**src/rtl/mc14500_pc_seq_if.sv**
```systemverilog
// ROM bus between the MC14500 fetch sequencer and the program ROM pads.
//   pc_o     : ROM address (PC_W bits), driven by the sequencer
//   rom_req  : read request, held until rom_ack
//   rom_ack  : read data valid
//   rom_data : byte-wide ROM read data
// master = sequencer side, slave = ROM side.
interface mc14500_pc_seq_if #(
   parameter int PC_W = 16
);
   logic [PC_W-1:0] pc_o;
   logic            rom_req;
   logic            rom_ack;
   logic [7:0]      rom_data;

   modport master (output pc_o, rom_req, input rom_ack, rom_data);
   modport slave  (input pc_o, rom_req, output rom_ack, rom_data);
endinterface

```
**src/rtl/mc14500_pc_seq.sv**
```systemverilog
// Program-counter and fetch sequencer for the MC14500 ICU core.
// Fetches instruction bytes from a byte-wide ROM with a req/ack wait-state
// handshake, issues each byte to the ICU for one cycle, then reacts to the
// ICU flags: JMP/CALL load a target from the two following ROM bytes, RTN
// pops a hardware return stack, FLAG_F halts until resume_i.
// Ports:
//   clk, rst_n            : clock, asynchronous active-low reset
//   rom                   : ROM bus (pc_o, rom_req, rom_ack, rom_data)
//   instr_o, instr_valid  : instruction byte and its one-cycle issue strobe
//   jmp_i, rtn_i          : ICU JMP / RTN flags, sampled in EXEC
//   flag_o_i, flag_f_i    : ICU FLAG_O (JMP+FLAG_O = CALL), FLAG_F (halt)
//   resume_i, halted      : leave HALT / HALT indicator
//   sp_o                  : return-stack occupancy
//   stk_ovf, stk_unf      : sticky stack overflow / underflow
module mc14500_pc_seq #(
   parameter int PC_W        = 16,
   parameter int STACK_DEPTH = 4
) (
   input  logic                           clk,
   input  logic                           rst_n,
   mc14500_pc_seq_if.master               rom,
   output logic [7:0]                     instr_o,
   output logic                           instr_valid,
   input  logic                           jmp_i,
   input  logic                           rtn_i,
   input  logic                           flag_o_i,
   input  logic                           flag_f_i,
   input  logic                           resume_i,
   output logic                           halted,
   output logic [$clog2(STACK_DEPTH):0]   sp_o,
   output logic                           stk_ovf,
   output logic                           stk_unf
);
   localparam int SP_W  = $clog2(STACK_DEPTH) + 1;
   localparam int IDX_W = $clog2(STACK_DEPTH);

   // IDLE exists only so that rom_req stays low during reset; it always
   // moves to FETCH on the first edge after release.
   localparam logic [2:0] S_IDLE  = 3'd0;
   localparam logic [2:0] S_FETCH = 3'd1;
   localparam logic [2:0] S_ISSUE = 3'd2;
   localparam logic [2:0] S_EXEC  = 3'd3;
   localparam logic [2:0] S_EXT0  = 3'd4;
   localparam logic [2:0] S_EXT1  = 3'd5;
   localparam logic [2:0] S_HALT  = 3'd6;

   logic [2:0]      state;
   logic [PC_W-1:0] pc;
   logic [PC_W-1:0] pc_inc;
   logic [7:0]      instr;
   logic [7:0]      tgt_lo;
   logic [15:0]     tgt;
   logic            call;
   logic [SP_W-1:0] sp;
   logic [SP_W-1:0] sp_dec;
   logic            full;
   logic            push;
   logic [IDX_W-1:0] push_idx;
   logic            ovf;
   logic            unf;
   logic [PC_W-1:0] stack [STACK_DEPTH];

   assign pc_inc   = pc + PC_W'(1);
   assign tgt      = {rom.rom_data, tgt_lo};
   assign sp_dec   = sp - SP_W'(1);
   assign full     = (sp == SP_W'(STACK_DEPTH));
   assign push     = (state == S_EXT1) && rom.rom_ack && call;
   // A push onto a full stack replaces the top entry instead of growing.
   assign push_idx = full ? IDX_W'(STACK_DEPTH - 1) : sp[IDX_W-1:0];

   always_ff @(posedge clk or negedge rst_n) begin
      if (!rst_n) begin
         state  <= S_IDLE;
         pc     <= '0;
         instr  <= '0;
         tgt_lo <= '0;
         call   <= 1'b0;
         sp     <= '0;
         ovf    <= 1'b0;
         unf    <= 1'b0;
      end else begin
         case (state)
            S_IDLE:  state <= S_FETCH;
            S_FETCH: begin
               if (rom.rom_ack) begin
                  instr <= rom.rom_data;
                  state <= S_ISSUE;
               end
            end
            S_ISSUE: state <= S_EXEC;
            S_EXEC: begin
               call <= flag_o_i;
               if (flag_f_i) begin
                  pc    <= pc_inc;
                  state <= S_HALT;
               end else if (jmp_i) begin
                  // JMP and RTN together is a malformed request: jump wins.
                  if (rtn_i) unf <= 1'b1;
                  pc    <= pc_inc;
                  state <= S_EXT0;
               end else if (rtn_i) begin
                  if (sp == '0) begin
                     pc  <= '0;
                     unf <= 1'b1;
                  end else begin
                     pc <= stack[sp_dec[IDX_W-1:0]];
                     sp <= sp_dec;
                  end
                  state <= S_FETCH;
               end else begin
                  pc    <= pc_inc;
                  state <= S_FETCH;
               end
            end
            S_EXT0: begin
               if (rom.rom_ack) begin
                  tgt_lo <= rom.rom_data;
                  pc     <= pc_inc;
                  state  <= S_EXT1;
               end
            end
            S_EXT1: begin
               if (rom.rom_ack) begin
                  if (call) begin
                     if (full) ovf <= 1'b1;
                     else      sp  <= sp + SP_W'(1);
                  end
                  pc    <= tgt[PC_W-1:0];
                  state <= S_FETCH;
               end
            end
            S_HALT: begin
               if (resume_i) state <= S_FETCH;
            end
            default: state <= S_IDLE;
         endcase
      end
   end

   // Return address is the byte after the second extension byte.
   always_ff @(posedge clk) begin
      if (push) stack[push_idx] <= pc_inc;
   end

   assign rom.pc_o    = pc;
   assign rom.rom_req = (state == S_FETCH) || (state == S_EXT0) || (state == S_EXT1);
   assign instr_o     = instr;
   assign instr_valid = (state == S_ISSUE);
   assign halted      = (state == S_HALT);
   assign sp_o        = sp;
   assign stk_ovf     = ovf;
   assign stk_unf     = unf;
endmodule

```
**src/flat_wrapper.sv**
```systemverilog
// flat-port wrapper written by rule: the top's interface ports become plain ports
module mc14500_pc_seq_flat 
#(
   parameter int PC_W        = 16,
   parameter int STACK_DEPTH = 4
)
  (clk, rst_n, instr_o, instr_valid, jmp_i, rtn_i, flag_o_i, flag_f_i, resume_i, halted, sp_o, stk_ovf, stk_unf, rom_pc_o, rom_rom_req, rom_rom_ack, rom_rom_data);
  mc14500_pc_seq_if #(.PC_W(PC_W)) rom_i ();
  input  logic clk;
  input  logic rst_n;
  output logic [7:0] instr_o;
  output logic instr_valid;
  input  logic jmp_i;
  input  logic rtn_i;
  input  logic flag_o_i;
  input  logic flag_f_i;
  input  logic resume_i;
  output logic halted;
  output logic [$clog2(STACK_DEPTH):0] sp_o;
  output logic stk_ovf;
  output logic stk_unf;
  output wire logic [$bits(rom_i.pc_o)-1:0] rom_pc_o;
  output wire logic [$bits(rom_i.rom_req)-1:0] rom_rom_req;
  input wire logic [$bits(rom_i.rom_ack)-1:0] rom_rom_ack;
  input wire logic [$bits(rom_i.rom_data)-1:0] rom_rom_data;
  assign rom_pc_o = rom_i.pc_o;
  assign rom_rom_req = rom_i.rom_req;
  assign rom_i.rom_ack = rom_rom_ack;
  assign rom_i.rom_data = rom_rom_data;
  mc14500_pc_seq #(.PC_W(PC_W), .STACK_DEPTH(STACK_DEPTH)) u_core (.clk(clk), .rst_n(rst_n), .rom(rom_i), .instr_o(instr_o), .instr_valid(instr_valid), .jmp_i(jmp_i), .rtn_i(rtn_i), .flag_o_i(flag_o_i), .flag_f_i(flag_f_i), .resume_i(resume_i), .halted(halted), .sp_o(sp_o), .stk_ovf(stk_ovf), .stk_unf(stk_unf));
endmodule
```
**config.mk**
```make
export PLATFORM = asap7
export DESIGN_NAME = mc14500_pc_seq_flat
export DESIGN_NICKNAME = d
export VERILOG_FILES = /design/src/rtl/mc14500_pc_seq_if.sv /design/src/rtl/mc14500_pc_seq.sv /design/src/flat_wrapper.sv
export SDC_FILE = /design/constraint.sdc
export NUM_CORES = 1
export LEC_CHECK = 0
export BUFFER_PORTS_ARGS = -buffer_cell BUFx2_ASAP7_75t_R
export CAP_MARGIN = 20
export CORE_ASPECT_RATIO = 1.2
export CORE_MARGIN = 1.2
export CORE_UTILIZATION = 55
export CORNER = BC
export DETAILED_ROUTE_END_ITERATION = 10
export PLACE_DENSITY_LB_ADDON = 0.2
export SLEW_MARGIN = 20
export SYNTH_ARGS = -nofsm -noshare
export SYNTH_HDL_FRONTEND = slang
export SYNTH_SLANG_ARGS = --single-unit
export TNS_END_PERCENT = 50
```
**constraint.sdc**
```tcl
# times in ps, capacitances in fF
create_clock -name clk -period 230 [get_ports clk]
set_clock_uncertainty 15 [all_clocks]
set_input_delay 46 -clock clk [delete_from_list [all_inputs] [get_ports clk]]
set_output_delay 46 -clock clk [all_outputs]
set_load 0.5 [all_outputs]
```
==> impl_metrics.tcl, run 1 <==
set metrics [dict create \
    dieHeight_um 15.73 \
    switching_power_mw 1.583 \
    place_area_um2 91.34 \
    syn_inst 624 \
    critical_path_buf_inv_count 2 \
    tns_ps 0 \
    num_vias 5921 \
    status "finished, final reports clean" \
    cp-start-kind "flop" \
    cts_inserted_buffers 9 \
    critical_path_class "reg2out" \
    clock.fmax_mhz 4434 \
    leakage_nw 55.57 \
    dr_wl_m3_um 840 \
    ios 48 \
    dr.pass1.iters 4 \
    combPwrFrac_pct 54.0 \
    min_path_type "in2async" \
    m2Wirelength_um 618 \
    finalMaxSlewViolations 0 \
    tightestPinTransition_ps 134.8 \
    fin_cells 850 \
    path_cells "BUFx3 -> AND3x1 -> BUFx3" \
    cp_top_family "flip-flops" \
    seq_power_share_pct 36.3 \
    coreArea_um2 142.8 \
    dp_hpwl_um 1239 \
    via_per_inst 6.966 \
    place_inst 820 \
    setup_viol 0 \
    async_flop_share_pct 39.05 \
    port_buffers 47 \
    clkTransAtPathRegs_ps 23 \
    cp-end-kind "primary output" \
    cts_tree "built" \
    dr_wl_m4_um 146 \
    grt_max_degree 42 \
    ir_drop_mv 16.78 \
    intPower_mw 2.803 \
    crit_path_frequent_cell "BUFx3" \
    syn2layout_area_growth_pct 16.82 \
    grt_pass1_wl_um 2652 \
    grt_pass1_vias 5436 \
    slowest_stage "DFFASRHQNx1" \
    initial_core_util_pct 57.07 \
    track_usage_pct 9.594 \
    cap_violations 0 \
    rsz0062_at_grt "true" \
    drt_iter0_drc 153 \
    die_w_um 13.51 \
    ys.flop_type "DFFHQNx1" \
    drt_wl_total_um 1654 \
    clock-sinks 105 \
    drive_above_1_share_pct 41.11 \
    final_area_um2 95.18 \
    ys_warn_count 1 \
    n_antenna_cell 0 \
    critPathMaxStageDelay_ps 61 \
    drc 0 \
    synth-seq-cells 105 \
    syn_area_per_cell_um2 0.1306 \
    crit_fanout 6 \
    min_period_over_period_pct 98.06 \
    min_period_ps 225.5 \
    p_per_area_nw_per_um2 46080 \
    globalplace.congestion 0.5704 \
    hold_slack_ps 0.6896 \
    synth_area_um2 81.47 \
    cp.arrival_ps 165 \
    clockPowerShare_pct 9.8 \
    switching_share_pct 36.09 \
    synth_cell_types 42 \
    totalPowerFinal_mw 4.386 \
    htree_levels 3 \
    cts-root-buf "BUFx4" \
    overflow 0 \
    max-slew-margin-rel_pct 57.86 \
    required_ps 169 \
    finalHoldViolCount 0 \
    synth-seq-area-share_pct 41.98 \
    fin_nets 765 \
    rows 48 \
    ant_nets 0 \
    cts_max_path_buffers 2 \
    routedWlPerCell_um 1.946 \
    dieArea_um2 212.5 \
    clkLatencyLatePin_ps 51 \
]
## state kept, by name, summed over array words and instances, names as in the netlist
register and count:
u_core.state 3, u_core.stack 64, u_core.stk_unf 1, u_core.tgt_lo 8
u_core.call 1, u_core.rom.pc_o 16, u_core.sp_o 3, u_core.instr_o 8
u_core.stk_ovf 1
## worst paths after layout
check,start,end,slack (ps),cells after the start
min in group clk,jmp_i,u_core.state[2]$_DFFE_PN0P_,4,3
worst min register to register,u_core.stk_unf$_DFFE_PN0P_,u_core.stk_unf$_DFFE_PN0P_,23,1
worst max-delay path,u_core.state[2]$_DFFE_PN0P_,instr_valid,4,3
worst max register to register,u_core.rom.pc_o[1]$_DFFE_PN0P_,u_core.rom.pc_o[15]$_DFFE_PN0P_,5,5
worst min-delay path,rst_n,u_core.state[1]$_DFFE_PN0P_,0.7,1
max in group asynchronous,rst_n,u_core.instr_o[6]$_DFFE_PN0P_,170,1
## synth_stat cells (3+ instances only)
master	n	area share, %
OR3x2	3	0.38
OR2x2	7	0.75
BUFx2	28	2.5
AO21x1	49	5.3
OA21x2	74	9.3
DFFASRHQNx1	41	19
OA33x2	7	1.3
XNOR2x2	9	1.8
NOR2x1	36	3.9
OAI21x1	10	1.4
OR3x1	22	2.4
AND3x1	9	0.97
AO32x1	4	0.57
OR4x1	7	0.88
AND2x2	28	3.0
DFFHQNx1	64	23
OA211x2	37	5.3
INVx1	68	3.7
AO221x1	3	0.54
BUFx3	8	0.86
NAND2x1	83	8.9
## worst reg2reg max path: stages (launching register included)
cell         delay [ps]
DFFASRHQNx1          46
OR5x2                47
OR3x2                33
OR3x2                31
XNOR2x1              19
OA211x2              24
## power groups by stage
| stage | Sequential [mW] | Clock (mW) | Combinational (mW) |
|---|---|---|---|
| 4_1_cts | 1.59 | 0.432 | 2.34 |
| 3_5_place_dp | 1.62 | 0 | 2.31 |
| 3_3_place_gp | 1.62 | 0 | 2.29 |
| 2_1_floorplan | 1.60 | 0 | 1.89 |
| 6_report | 1.59 | 0.429 | 2.37 |
| 5_1_grt | 1.61 | 0.452 | 2.47 |
## metrics by stage
stage / utilization (%) / setup WS (ps)
floorplan: - / -0.2503
global placement: 63.98 / 5.833
detailed placement: 63.98 / 4.205
CTS: 66.42 / 1.153
global route: 66.67 / -2.401
finish: 66.67 / 4.462
## timing repair
action                                 4_1_cts  5_1_grt
setup endpoints to repair                    4        7
setup buffers                                1        3
gates resized for setup                      2        2
pin swaps                                    0        4
endpoints found under the hold margin       18        0
cloned                                       0        0
hold buffers                                10        0
## cell usage in the layout, fill, tap and decap left out, types with 3 or more instances in the layout
master / n
BUFx4: 9
OA21x2: 74
OR3x1: 22
CKINVDCx5p33: 3
OR3x2: 3
NAND2x1: 83
OR2x2: 7
OAI21x1: 10
AND3x1: 9
AO32x1: 4
INVx2: 3
AND2x2: 28
OA33x2: 7
INVx1: 66
DFFASRHQNx1: 41
OR4x1: 7
DFFHQNx1: 64
BUFx3: 48
TIEHIx1: 41
AO21x1: 49
AO221x1: 3
XNOR2x2: 9
BUFx2: 55
NOR2x1: 36
OA211x2: 37
BUFx6f: 9
## final cells by class
| cell class | instances | area (um2) |
|---|---|---|
| clock buffer | 12 | 1.502 |
| clock inverter | 4 | 1.079 |
| fill | 766 | 47.59 |
| inverter | 71 | 3.222 |
| multi-input combinational | 409 | 41.06 |
| sequential | 105 | 34.20 |
| tap | 96 | 2.799 |
| tie | 41 | 1.793 |
| timing repair buffer | 112 | 9.521 |
## per-layer routing
layer | global-route usage (%) | up-vias | share of wire (%)
M7 | 0 | - | 0
M6 | 0 | 0 | 0
M5 | 2.973 | 0 | 2.9
M4 | 1.687 | 40 | 8.8
M3 | 19.97 | 324 | 51
M2 | 21.92 | 3253 | 37
M1 | - | 2304 | -
## cells by family (layout without fill, tap and decap cells)
logic type                Yosys count  in the layout  share of synthesized area (%)
AOI/OAI and AO/OA                 192            192                          25.32
xor gates and xnor gates           12             12                          2.398
buffers and inverters             109            199                          7.570
DFF                               105            105                          41.98
other                               1             41                        0.05369
and+or+nand+nor                   205            205                          22.67
Note: power is estimated with default switching activity, not from simulation.
==> inputs of run 2 (changes only) <==
--- a/config.mk
+++ b/config.mk
@@ -12,6 +12,7 @@
 export CORE_UTILIZATION = 55
 export CORNER = BC
 export DETAILED_ROUTE_END_ITERATION = 10
+export MAX_ROUTING_LAYER = M5
 export PLACE_DENSITY_LB_ADDON = 0.2
 export SLEW_MARGIN = 20
 export SYNTH_ARGS = -nofsm -noshare
==> run 2 against run 1 <==
Compared with the run above:
- largest power group unchanged
- hold slack got worse by 3.4 ps
- sequential cell count unchanged
- register-to-register slack about the same
- highest routed layer unchanged
- die area stayed put
- via count fell by 1.0%
- clock power fell by 4.7%
- the flow now finishes with violations (hold timing)
==> impl_metrics.tcl, run 2 (synthesis gave the netlist of run 1 again) <==
set metrics [dict create \
    fin_cells 851 \
    dieArea_um2 212.5 \
    routedWlPerCell_um 1.933 \
    clock.fmax_mhz 4446 \
    rsz0062_at_grt "false" \
    hold_slack_ps -2.703 \
    status "complete, but fails checks" \
    grt_pass1_wl_um 2633 \
    overflow 0 \
    violations "hold timing" \
    critical_path_buf_inv_count 1 \
    setup_viol 0 \
    n_fill_cell 741 \
    critPathMaxStageDelay_ps 58 \
    top_register "u_core.stack" \
    fin_util_pct 66.57 \
    grt_max_degree 42 \
    ios 48 \
    num_vias 5859 \
    dr.pass1.iters 4 \
    cap_violations 0 \
    n_antenna_cell 0 \
    clkLatencyLatePin_ps 52 \
    cp.arrival_ps 256 \
    cp_top_family "simple AND/OR/NAND/NOR gates" \
    critical_path_class "reg2reg" \
    multiInputGateArea_um2 41.06 \
    place_area_um2 91.40 \
    crit_fanout 19 \
    die_w_um 13.51 \
    mostFrequentLayoutCell "NAND2x1" \
    crit_cells 5 \
    totalPowerFinal_mw 4.359 \
    port_buffers 47 \
    dp_hpwl_um 1218 \
    clock-sinks 105 \
    min_period_over_period_pct 97.80 \
    coreArea_um2 142.8 \
    initial_core_util_pct 57.07 \
    dieHeight_um 15.73 \
    fin_nets 766 \
    cp-start-kind "flop" \
    drc 0 \
    drt_wl_total_um 1645 \
    via_per_inst 6.885 \
    min_path_type "in2async" \
    regArea_um2 34.20 \
    slowest_stage "DFFASRHQNx1" \
    rows 48 \
    leakage_nw 55.39 \
    dr_wl_m3_um 833 \
    place_inst 820 \
    drt_iter0_drc 140 \
    track_usage_pct 12.31 \
    cp-end-kind "flop" \
    min_period_ps 224.9 \
    m2Wirelength_um 630 \
    mostFrequentLayoutCells "NAND2x1, OA21x2, INVx1" \
    drive_above_1_share_pct 41.19 \
    cts_inserted_buffers 9 \
    cts_max_path_buffers 2 \
    cts-root-buf "BUFx4" \
    reg2regPathDepth 5 \
    finalHoldViolCount 4 \
    ant_nets 0 \
    globalplace.congestion 0.6226 \
    dr_wl_m4_um 137 \
    htree_levels 3 \
    required_ps 262 \
    tightestPinTransition_ps 147.6 \
    final_area_um2 95.05 \
    clkTransAtPathRegs_ps 23 \
    p_per_area_nw_per_um2 45860 \
    largest_reg_flops 64 \
    syn2layout_area_growth_pct 16.66 \
    max-slew-margin-rel_pct 53.87 \
    cts_tree "built" \
    finalMaxSlewViolations 0 \
    grt_pass1_vias 5349 \
    ir_drop_mv 18.80 \
    path_cells "INVx3 -> AND3x1 -> NOR2x2 -> OR4x1 -> OA211x2" \
]
## run 2: cell count changes in the layout (fill, tap and decap cells not counted), sizes merged
| cell | previous run | this run |
|---|---|---|
| INV | 72 | 73 |
## run 2: path summary, 6_finish.rpt
kind	startpoint	endpoint	slack [ps]
max in group asynchronous	rst_n	u_core.state[2]$_DFFE_PN0P_	166
worst min-delay path	rst_n	u_core.state[1]$_DFFE_PN0P_	-3
worst max register to register	u_core.state[2]$_DFFE_PN0P_	u_core.rom.pc_o[10]$_DFFE_PN0P_	5
min in group clk	jmp_i	u_core.state[2]$_DFFE_PN0P_	3
worst max-delay path	u_core.state[2]$_DFFE_PN0P_	u_core.rom.pc_o[10]$_DFFE_PN0P_	5
worst min register to register	u_core.stk_ovf$_DFFE_PN0P_	u_core.stk_ovf$_DFFE_PN0P_	23
## run 2: report_power, final
part / internal, mW / switching (mW) / leakage, nW
clock network: 0.154 / 0.255 / 1.43
logic: 1.32 / 1.04 / 39.5
registers: 1.30 / 0.286 / 14.5
## run 2: final cells by class
class                           count  share of cell area (%)
Multi-Input combinational cell    409                   43.20
Sequential cell                   105                   35.99
Timing Repair Buffer              113                   10.05
Inverter                           71                   3.390
Tap cell                           96                   2.945
Tie cell                           41                   1.887
Clock buffer                       11                   1.335
Clock inverter                      5                   1.212
## run 2: worst reg2reg max path, delay by kind of cell, from the launching register on
kind                   cells  stage delay (ps)
buffers and inverters      1               19
AO/OA/AOI/OAI              1               26
AND/OR/NAND/NOR            3              104
flip-flops                 1               58
## run 2: what timing repair did
action | 4_1_cts | 5_1_grt
hold endpoints to repair | 18 | 0
hold buffers | 10 | 0
endpoints found under the setup margin | 4 | 7
setup buffers | 2 | 3
gates resized for setup | 2 | 1
pin swaps | 0 | 1
## run 2: stage by stage
| stage | hold slack (ps) | setup slack (ps) | TNS (ps) |
|---|---|---|---|
| 2_1_floorplan | 14.10 | -0.2503 | -0.2503 |
| 3_3_place_gp | 22.16 | 5.671 | 0 |
| 3_5_place_dp | 22.17 | 4.294 | 0 |
| 4_1_cts | 1.439 | 1.713 | 0 |
| 5_1_grt | 1.782 | 0.8568 | 0 |
| 6_report | -2.703 | 5.057 | 0 |
## run 2: layer usage
layer  GRT usage [%]  share of wire, %  vias up
M1                 -                 -     2305
M2             22.03                38     3190
M3             19.63                51      328
M4             1.519               8.3       36
M5             2.783               2.7        0
M6                 -                 0        0
M7                 -                 0        -
